## src/rtl/axi_hs_fifo_slice_pkg.sv

```systemverilog
// axi_hs_fifo_slice_pkg: shared defaults, monitor state type, clog2 helper and AFULL_TH legality test
package axi_hs_fifo_slice_pkg;

    localparam int HS_DATA_W = 32;

    typedef enum logic {MON_IDLE, MON_HOLD} mon_state_e;

    function automatic int hs_clog2(input int v);
        int r;
        r = 0;
        while ((1 << r) < v) r++;
        return r;
    endfunction

    function automatic bit hs_cfg_ok(input int th, input int depth);
        return th >= 1 && th <= depth && depth >= 2 && (1 << hs_clog2(depth)) == depth;
    endfunction

endpackage

```

## src/rtl/axi_hs_fifo_slice_mon.sv

```systemverilog
// hs_proto_mon: sticky valid/ready protocol monitor for any upstream link
//   clk, rst          clock, synchronous active-high reset
//   valid_i, ready_i  handshake of the watched link
//   data_i            payload of the watched link
//   err_o             set once a stalled offer is withdrawn or its payload changes
module hs_proto_mon
    import axi_hs_fifo_slice_pkg::*;
#(
    parameter int W = HS_DATA_W
) (
    input  logic         clk,
    input  logic         rst,
    input  logic         valid_i,
    input  logic         ready_i,
    input  logic [W-1:0] data_i,
    output logic         err_o
);

    mon_state_e   state_q, state_d;
    logic [W-1:0] data_q;
    logic         err_q, err_d;

    always_ff @(posedge clk) begin
        if (rst) begin
            state_q <= MON_IDLE;
            data_q  <= '0;
            err_q   <= 1'b0;
        end else begin
            state_q <= state_d;
            data_q  <= data_i;
            err_q   <= err_d;
        end
    end

    // HOLD means the previous cycle offered a beat that was not taken
    always_comb begin
        state_d = (valid_i && !ready_i) ? MON_HOLD : MON_IDLE;
        err_d   = err_q | (state_q == MON_HOLD && (!valid_i || data_i != data_q));
    end

    assign err_o = err_q;

endmodule

```

## src/rtl/axi_hs_fifo_slice.sv

```systemverilog
// axi_hs_fifo_slice: valid/ready buffer decoupling s_ready from m_ready, with beat counter and protocol monitor
//   clk, rst                   clock, synchronous active-high reset
//   s_data, s_valid, s_ready   upstream link (this block is the slave)
//   m_data, m_valid, m_ready   downstream link (this block is the master)
//   level, almost_full         occupancy and threshold flag
//   data_success, xfer_cnt     pulse after each downstream beat, wrapping beat count
//   protocol_err               sticky upstream handshake violation
module axi_hs_fifo_slice
    import axi_hs_fifo_slice_pkg::*;
#(
    parameter int DATA_W   = HS_DATA_W,
    parameter int DEPTH    = 4,
    parameter int AFULL_TH = 3,
    parameter int CNT_W    = 16
) (
    input  logic                     clk,
    input  logic                     rst,
    input  logic [DATA_W-1:0]        s_data,
    input  logic                     s_valid,
    output logic                     s_ready,
    output logic [DATA_W-1:0]        m_data,
    output logic                     m_valid,
    input  logic                     m_ready,
    output logic [hs_clog2(DEPTH):0] level,
    output logic                     almost_full,
    output logic                     data_success,
    output logic [CNT_W-1:0]         xfer_cnt,
    output logic                     protocol_err
);

    localparam int AW = hs_clog2(DEPTH);
    localparam int LW = AW + 1;

    if (!hs_cfg_ok(AFULL_TH, DEPTH)) begin : g_bad_cfg
        $error("axi_hs_fifo_slice: DEPTH must be a power of two >= 2 and AFULL_TH in 1..DEPTH");
    end

    logic [DATA_W-1:0] mem_q [DEPTH];
    logic [AW-1:0]     wr_ptr_q, wr_ptr_d, rd_ptr_q, rd_ptr_d;
    logic [LW-1:0]     level_q, level_d;
    logic [CNT_W-1:0]  cnt_q, cnt_d;
    logic              succ_q, push, pop;

    // s_ready only looks at the held level, so m_ready never reaches it combinationally
    assign s_ready      = !rst && level_q != LW'(DEPTH);
    assign m_valid      = level_q != '0;
    assign m_data       = mem_q[rd_ptr_q];
    assign level        = level_q;
    assign almost_full  = level_q >= LW'(AFULL_TH);
    assign data_success = succ_q;
    assign xfer_cnt     = cnt_q;

    always_comb begin
        push     = s_valid && s_ready;
        pop      = m_valid && m_ready;
        wr_ptr_d = wr_ptr_q + AW'(push);
        rd_ptr_d = rd_ptr_q + AW'(pop);
        level_d  = level_q + LW'(push) - LW'(pop);
        cnt_d    = cnt_q + CNT_W'(pop);
    end

    always_ff @(posedge clk) begin
        if (rst) begin
            wr_ptr_q <= '0;
            rd_ptr_q <= '0;
            level_q  <= '0;
            cnt_q    <= '0;
            succ_q   <= 1'b0;
        end else begin
            wr_ptr_q <= wr_ptr_d;
            rd_ptr_q <= rd_ptr_d;
            level_q  <= level_d;
            cnt_q    <= cnt_d;
            succ_q   <= pop;
        end
    end

    always_ff @(posedge clk) begin
        if (push) mem_q[wr_ptr_q] <= s_data;
    end

    hs_proto_mon #(.W(DATA_W)) u_mon (
        .clk    (clk),
        .rst    (rst),
        .valid_i(s_valid),
        .ready_i(s_ready),
        .data_i (s_data),
        .err_o  (protocol_err)
    );

endmodule
```

## config.mk

```make
export PLATFORM = asap7
export DESIGN_NAME = axi_hs_fifo_slice
export DESIGN_NICKNAME = d
export VERILOG_FILES = /design/src/rtl/axi_hs_fifo_slice_pkg.sv /design/src/rtl/axi_hs_fifo_slice_mon.sv /design/src/rtl/axi_hs_fifo_slice.sv
export SDC_FILE = /design/constraint.sdc
export NUM_CORES = 1
export LEC_CHECK = 0
export BUFFER_PORTS_ARGS = -buffer_cell BUFx2_ASAP7_75t_R
export CAP_MARGIN = 10
export CORE_MARGIN = 1.5
export CORE_UTILIZATION = 45
export CORNER = BC
export CTS_CLUSTER_DIAMETER = 15
export CTS_CLUSTER_SIZE = 10
export DETAILED_ROUTE_END_ITERATION = 6
export PLACE_DENSITY = 0.67
export SLEW_MARGIN = 20
export SYNTH_ARGS = -nofsm -noshare
export SYNTH_HDL_FRONTEND = slang
export SYNTH_SLANG_ARGS = --single-unit
```

## constraint.sdc

```tcl
# times in ps, capacitances in fF
create_clock -name clk -period 340 [get_ports clk]
set_clock_uncertainty 5 [all_clocks]
set_input_delay 34 -clock clk [delete_from_list [all_inputs] [get_ports clk]]
set_output_delay 34 -clock clk [all_outputs]
set_load 0.5 [all_outputs]
```

==> results_dict.tcl, run 1 <==
set metrics [dict create \
    ant_nets 0 \
    layout_common_cells "AO21x1 (200), DFFHQNx1 (185), NOR2x1 (171)" \
    avgSynthCellArea_um2 0.130 \
    dp.cells 1078 \
    rrSetupSlack_ps 82 \
    core_area_um2 258 \
    die_y_um 19.2 \
    slew_viol_final 0 \
    clk_path_buf_depth 2 \
    synth_area_um2 119 \
    use_m4 0.0245 \
    fin_ws_ps 17.2 \
    status "finished, final reports clean" \
    worstHoldPathCells 4 \
    reg2regPathDepth 9 \
    via_per_inst 6.60 \
    wl_per_cell_um 1.86 \
    path_clk_slew_ps 14 \
    path_buf_inv 2 \
    cts_tree "built" \
    start_util 0.460 \
    final_common_cell "AO21x1" \
    post-dp-hpwl_mm 1.36 \
    grt_usage 0.0723 \
    crit_path_max_fanout 70 \
    cap_violations 0 \
    place.gp.congestion 0.536 \
    grt_max_degree 71 \
    routed-via-count 7821 \
    vdd_drop_max_mv 7.48 \
    area_delta_synth_final_pct 15.0 \
    crit_arrival_ps 284 \
    drc 0 \
    cpPeakStageDelay_ps 54 \
    worstPathCellList "BUFx6f -> OA211x2 -> AO21x1 -> BUFx2" \
    grt_pass1_wl_mm 3.48 \
    p_per_area_nw_per_um2 24800 \
    yosys_warnings 1 \
    end_kind "output port" \
    slew_headroom 0.392 \
    fin_util 0.529 \
    hold_class "in -> reg" \
    ys_types 29 \
    fin_crit_ps 323 \
    crit_family "compound AO/OA/AOI/OAI gates" \
    rsz0062_at_grt "false" \
    worstReg2RegEnd "level[2]" \
    die_w_um 19.2 \
    reg2reg_from "level[0]" \
    clock_sinks 186 \
    die-area_um2 370 \
    io_buffers 91 \
    ys_ff_latch 186 \
    crit_required_ps 301 \
    pre_cts_slack_ps 82.8 \
    period_share 0.949 \
    worst_path_max_delay_cell "OA211x2" \
    drtIter0Drc 188 \
    synthCells 916 \
    grt_use_m3 0.136 \
    finalWirelength_mm 2.21 \
    fill_cells 1377 \
    stdcell_count 1185 \
    antenna_cells 0 \
    rows 59 \
    final-setup-viol-count 0 \
    drive_above_1_share 0.305 \
    grt_pass1_vias 7105 \
    syn_nets 953 \
    crit_type "reg -> out" \
    fmax_mhz 3100 \
    clk_latency_ps 65 \
    worst_pin_slew_ps 195 \
    gr-usage-m2 0.179 \
    overflow 0 \
    cts-resized-gates 0 \
    grt.busiest_layer "M2" \
    synth-seq-area-share 0.457 \
    final.setup.tns_ps 0 \
    htreeDepth 4 \
    hold_violations 0 \
    dr.pass1.iters 4 \
    nNetsFinal 1091 \
    p_leak_nw 83.8 \
    cts_buffers 17 \
    clockRootBuffer "BUFx4" \
    hold_end "u_mon.state_q" \
    pin_count 92 \
    start_kind "flip-flop" \
    min_from "s_valid" \
]
cell families after synthesis:
logic type                 Yosys count  share of synthesized area
AOI/OAI and AO/OA                  248                      0.196
buffers and inverters              149                     0.0784
and+or+nand+nor                    302                      0.226
xor gates and xnor gates            30                     0.0408
DFF                                186                      0.457
adders and majority gates            1                    0.00172
synthesized netlist by cell type (all sizes together):
master	n	area, µm²
FA	1	0.204
OAI22	3	0.437
OR3	5	0.437
INV	91	3.99
AOI21	2	0.233
OA211	34	3.97
OR5	6	0.700
XNOR2	29	4.68
XOR2	1	0.160
AO22	2	0.262
AND3	18	1.59
DFFHQN	186	54.2
OR2	4	0.350
OR4	14	1.44
OA21	1	0.102
BUF	58	5.31
NOR2	171	15.0
NAND2	43	3.76
AO221	1	0.146
AND2	41	3.59
OAI21	5	0.583
AO21	200	17.5
how the worst max path moves through the flow:
stage | end | depth (start not counted) | from
2_1_floorplan | level[2] | 9 | level[1]
3_3_place_gp | level[2] | 9 | level[1]
3_5_place_dp | level[2] | 9 | level[1]
4_1_cts | m_data[10] | 4 | rd_ptr_q[1]
5_1_grt | m_data[15] | 4 | rd_ptr_q[1]
6_report | m_data[15] | 4 | rd_ptr_q[0]
report_power, final:
part	internal, mW	switching [mW]
clock network	0.450	0.331
registers	1.29	0.204
logic	0.660	0.454
registers in the layout, summed over array words and instances, names as in the netlist:
register	count
data_success	1
level	3
mem_q	128
rd_ptr_q	2
u_mon.data_q	32
u_mon.err_o	1
u_mon.state_q	1
wr_ptr_q	2
xfer_cnt	16
routing by layer:
layer,part of all wire,vias to the layer above,wire length [µm]
M1,-,3238,-
M2,0.45,4215,982
M3,0.46,316,1010
M4,0.076,52,167
M5,0.022,0,49
M6,0,0,0
M7,0,-,0
cell type report:
| class | instances | area, µm² | area share |
|---|---|---|---|
| well taps | 118 | 3.44 | 0.0252 |
| clock inverters | 8 | 0.802 | 0.00588 |
| clock buffers | 24 | 5.22 | 0.0383 |
| multi-input cells | 581 | 55.2 | 0.404 |
| flip-flops and latches | 186 | 54.3 | 0.398 |
| repair buffers | 177 | 13.5 | 0.0992 |
| inverters | 91 | 3.99 | 0.0293 |
metrics by stage:
stage          power, mW  cell area, µm²  hold slack (ps)
2_1_floorplan       2.39             119             25.3
3_3_place_gp        2.61             125             37.2
3_5_place_dp        2.61             125             37.4
4_1_cts             3.40             136           0.0333
5_1_grt             3.49             136            0.247
6_report            3.39             136             2.75
timing repair:
action,4_1_cts,5_1_grt
setup endpoints to repair,0,0
hold endpoints to repair,163,12
setup buffers,0,0
hold buffers,71,4
tightest hold or removal path, stage by stage:
cell and delay, ps:
BUFx2 10, BUFx2 15, BUFx2 14, AND3x1 10
Power figures use the tool's default switching activity.
==> inputs of run 2 (changes only) <==
Settings changed: MAX_ROUTING_LAYER from default to M5.
==> run 2 against run 1 <==
Compared with the run above: total power decreased by 1.9%; clock power decreased by 7.8%; via count decreased by 2.5%; hold slack gained 5.2 ps; critical path type unchanged.
==> results_dict.tcl, run 2 (synthesized netlist as in run 1, its figures left out) <==
set metrics [dict create \
    fill_cells 1356 \
    hold_end "rd_ptr_q[1]" \
    area_delta_synth_final_pct 15.2 \
    min_from "rst" \
    pin_count 92 \
    worstHoldPathCells 5 \
    crit_arrival_ps 273 \
    fin_crit_ps 312 \
    core_area_um2 258 \
    p_leak_nw 83.1 \
    final_common_cell "AO21x1" \
    via_per_inst 6.43 \
    hold_violations 0 \
    hold_class "in -> reg" \
    clk_latency_ps 66 \
    regMostFlops "mem_q" \
    rsz0062_at_grt "false" \
    postCtsSetupBuffers 0 \
    ant_nets 0 \
    cts_tree "built" \
    vdd_drop_max_mv 8.14 \
    stdcell_count 1186 \
    clock_sinks 186 \
    slew_viol_final 0 \
    final-setup-viol-count 0 \
    switching_share 0.300 \
    die_y_um 19.2 \
    status "finished, final reports clean" \
    die_w_um 19.2 \
    crit_path_max_fanout 70 \
    fmax_mhz 3200 \
    start_kind "flip-flop" \
    dp.cells 1078 \
    start_util 0.460 \
    layout_common_cells "AO21x1 (200), DFFHQNx1 (185), NOR2x1 (171)" \
    pre_cts_slack_ps 82.5 \
    routed-via-count 7626 \
    worst_pin_slew_ps 168 \
    io_buffers 91 \
    grt_pass1_wl_mm 3.46 \
    grt_usage 0.0946 \
    p_switching_mw 0.998 \
    cts_buffers 17 \
    worstReg2RegEnd "level[2]" \
    grt_pass1_vias 6988 \
    crit_type "reg -> out" \
    power_frac_seq 0.449 \
    drive_above_1_share 0.305 \
    crit_required_ps 301 \
    nNetsFinal 1092 \
    htreeDepth 4 \
    end_kind "output port" \
    antenna_cells 0 \
    grt_max_degree 71 \
    die-area_um2 370 \
    drtIter0Drc 216 \
    finalWirelength_mm 2.19 \
    clk_path_buf_depth 2 \
    post-dp-hpwl_mm 1.36 \
    dr.pass1.iters 3 \
    cts-resized-gates 0 \
    fin_hold_ws_ps 7.92 \
    p_int_mw 2.32 \
    reg2reg_from "level[0]" \
    largest_reg_flops 128 \
    wl_per_cell_um 1.85 \
    slew_headroom 0.475 \
    period_share 0.918 \
    rrSetupSlack_ps 84 \
    reg2regPathDepth 9 \
    clkPwrFrac 0.217 \
    drc 0 \
    p_per_area_nw_per_um2 24300 \
    path_clk_slew_ps 14 \
    clockRootBuffer "BUFx4" \
    cap_violations 0 \
    place.gp.congestion 0.560 \
    fin_ws_ps 27.9 \
    comb_power_share 0.335 \
    final.setup.tns_ps 0 \
    rows 59 \
    overflow 0 \
]
==> run 2: changes by cell type in the layout (fill, tap and decap cells not counted), sizes merged <==
| cell | change |
|---|---|
| BUF | -1 |
| CKINVDC | +4 |
| INV | -2 |
==> run 2: worst max-delay path by stage <==
stage,cells past startpoint,slack (ps),startpoint,end
5_1_grt,4,21,rd_ptr_q[1],m_data[15]
4_1_cts,4,34,rd_ptr_q[1],m_data[1]
3_3_place_gp,9,87,level[1],level[2]
3_5_place_dp,9,82,level[1],level[2]
2_1_floorplan,9,94,level[1],level[2]
6_report,4,28,rd_ptr_q[0],m_data[15]
==> run 2: power groups by stage <==
stage | Sequential (mW) | Combinational [mW] | Clock (mW)
floorplan | 1.51 | 0.887 | 0
global placement | 1.52 | 1.09 | 0
detailed placement | 1.52 | 1.09 | 0
CTS | 1.49 | 1.12 | 0.727
global route | 1.51 | 1.18 | 0.751
finish | 1.49 | 1.11 | 0.720
==> run 2: worst max-delay path, stage by stage, from the launching register on <==
cell and delay, ps:
DFFHQNx3 51, BUFx6f 23, OA211x2 51, AO21x1 18
BUFx2 14
==> run 2: cell type report <==
type	instances	area, µm²	area share
Clock buffer	22	4.30	0.0315
Timing Repair Buffer	178	13.5	0.0991
Clock inverter	10	1.97	0.0144
Inverter	91	3.99	0.0292
Multi-Input combinational cell	581	55.2	0.404
Sequential cell	186	54.3	0.397
Tap cell	118	3.44	0.0252
==> run 2: routing by layer <==
| layer | part of all wire | wire (µm) | vias to the layer above | GRT usage |
|---|---|---|---|---|
| M7 | 0 | 0 | - | - |
| M3 | 0.46 | 1000 | 305 | 0.139 |
| M5 | 0.024 | 53 | 0 | 0.0183 |
| M4 | 0.078 | 171 | 60 | 0.0234 |
| M6 | 0 | 0 | 0 | - |
| M2 | 0.44 | 963 | 4020 | 0.175 |
| M1 | - | - | 3241 | - |
==> run 2: per-stage QoR <==
stage,instance area [µm²],util,power (mW)
floorplan,119,-,2.39
global placement,125,0.484,2.61
detailed placement,125,0.484,2.61
CTS,137,0.530,3.34
global route,137,0.530,3.44
finish,137,0.530,3.32
==> run 2: timing repair <==
action / CTS / global route
endpoints found under the hold margin: 163 / 0
hold buffers: 76 / 0
endpoints found under the setup margin: 0 / 0
==> inputs of run 3 (changes only) <==
Settings changed: GPL_TIMING_DRIVEN from default to 0.
==> run 3 against run 2 <==
Compared with the run above: maximum frequency grew 9.1%; wire length grew 14%; critical path depth grew 2; final area grew 2.3%; largest cell class unchanged; largest power group unchanged; highest routed layer unchanged.
==> results_dict.tcl, run 3 (synthesized netlist as in run 1, its figures left out) <==
set metrics [dict create \
    status "finished, final reports clean" \
    fin_util 0.542 \
    area_delta_synth_final_pct 17.8 \
    fill_cells 1427 \
    fmax_mhz 3490 \
    nNetsFinal 1137 \
    pin_count 92 \
    worst_pin_slew_ps 54.0 \
    crit_family "buffers and inverters" \
    start_kind "flip-flop" \
    rsz0062_at_grt "false" \
    clk_path_buf_depth 2 \
    regMostFlops "mem_q" \
    switching_share 0.294 \
    final.setup.tns_ps 0 \
    final_common_cell "BUFx2" \
    die-area_um2 370 \
    post-dp-hpwl_mm 1.72 \
    final-setup-viol-count 0 \
    hold_violations 0 \
    startpoint "rd_ptr_q[0]" \
    worst_path_max_delay_cell "DFFHQNx1" \
    cpPeakStageDelay_ps 48 \
    end_kind "output port" \
    layout_common_cells "BUFx2 (204), AO21x1 (200), DFFHQNx1 (186)" \
    rrSetupSlack_ps 87 \
    p_leak_nw 87.0 \
    grt_pass1_vias 7497 \
    crit_required_ps 301 \
    drive_above_1_share 0.328 \
    place.gp.congestion 0.597 \
    cp.depth 6 \
    drc 0 \
    slew_headroom 0.831 \
    p_per_area_nw_per_um2 24000 \
    die_w_um 19.2 \
    routed-via-count 8025 \
    postCtsSetupBuffers 0 \
    ant_nets 0 \
    path_clk_slew_ps 13 \
    path_buf_inv 3 \
    overflow 0 \
    multi_input_area_um2 55.1 \
    clock_sinks 186 \
    dr.pass1.iters 4 \
    seqCellArea_um2 54.2 \
    via_per_inst 6.52 \
    hold_buffers 71 \
    cap_violations 0 \
    crit_type "reg -> out" \
    p_switching_mw 0.989 \
    crit_arrival_ps 247 \
    clkPwrFrac 0.216 \
    grt_max_degree 17 \
    drtIter0Drc 136 \
    critical_path.most_common_cell "BUFx2" \
    die_y_um 19.2 \
    grt_usage 0.107 \
    worstReg2RegEnd "level[2]" \
    power_frac_seq 0.445 \
    wl_per_cell_um 2.03 \
    clk_latency_ps 64 \
    cts_tree "built" \
    crit_path_max_fanout 10 \
    reg2regPathDepth 9 \
    p_int_mw 2.37 \
    vdd_drop_max_mv 8.23 \
    grt_pass1_wl_mm 3.82 \
    fin_crit_ps 286 \
    period_share 0.842 \
    comb_power_share 0.339 \
    io_buffers 91 \
    clockRootBuffer "BUFx4" \
    worstPathCellList "BUFx2 -> BUFx2 -> NAND2x1 -> OA211x2 -> AO21x1 -> BUFx2" \
    antenna_cells 0 \
    hold_class "in -> reg" \
    cts-resized-gates 0 \
    reg2reg_from "level[1]" \
    start_util 0.460 \
    htreeDepth 4 \
    critPathCapture "m_data[26]" \
    slew_viol_final 0 \
    rows 59 \
    largest_reg_flops 128 \
    finalWirelength_mm 2.49 \
    core_area_um2 258 \
    cts_buffers 17 \
]
-- run 3: changes by cell type in the layout (fill, tap and decap cells not counted) --
cell / before / now
BUFx2: 167 / 204
BUFx6f: 7 / 13
AND3x1: 13 / 17
AND3x2: 5 / 1
INVx6: 5 / 1
CKINVDCx5p33: 4 / 1
INVx3: 0 / 3
BUFx3: 4 / 6
BUFx4f: 2 / 4
BUFx24: 0 / 1
DFFHQNx1: 185 / 186
DFFHQNx3: 1 / 0
-- run 3: worst min-delay path by stage --
stage                 startpoint          endpoint  cells after the start
finish                s_data[26]  u_mon.data_q[26]                      3
global route          s_data[27]  u_mon.data_q[27]                      3
CTS                   s_data[25]      mem_q[1][25]                      3
detailed placement  xfer_cnt[13]      xfer_cnt[13]                      1
global placement    xfer_cnt[13]      xfer_cnt[13]                      1
floorplan                    rst       rd_ptr_q[1]                      1
-- run 3: metrics by stage --
| stage | cells | power, mW | cell area, µm² | setup WS (ps) | hold WS, ps |
|---|---|---|---|---|---|
| 6_report | 1230 | 3.36 | 140 | 53.8 | 1.36 |
| 3_3_place_gp | 1125 | 2.64 | 129 | 82.6 | 36.3 |
| 5_1_grt | 1230 | 3.47 | 140 | 44.6 | 0.127 |
| 4_1_cts | 1227 | 3.38 | 140 | 54.8 | 0.195 |
| 3_5_place_dp | 1125 | 2.65 | 129 | 82.1 | 38.3 |
| 2_1_floorplan | 916 | 2.39 | 119 | 94.4 | 25.3 |
-- run 3: final cells by class --
cell class / instances / share of cell area
clock inverter: 6 / 0.00542
tap: 118 / 0.0246
multi-input combinational: 581 / 0.394
inverter: 91 / 0.0286
timing repair buffer: 165 / 0.0860
clock buffer: 25 / 0.0353
sequential: 186 / 0.388
buffer: 58 / 0.0380
-- run 3: power groups by stage --
stage	sequential (mW)	clock, mW	combinational (mW)
after floorplan	1.51	0	0.887
after global placement	1.52	0	1.12
after detailed placement	1.52	0	1.13
after CTS	1.50	0.733	1.15
after global routing	1.51	0.754	1.21
final	1.49	0.726	1.14
-- run 3: per-layer routing --
layer,vias up,routed length (µm),global-route usage
M6,0,0,-
M3,323,1150,0.161
M2,4324,1130,0.200
M1,3330,-,-
M7,-,0,-
M4,48,165,0.0208
M5,0,52,0.0164
-- run 3: tightest hold or removal path: cells and delay by family --
kind / cells / cell delay, ps
buffers and inverters: 2 / 29
AND/OR/NAND/NOR: 1 / 17
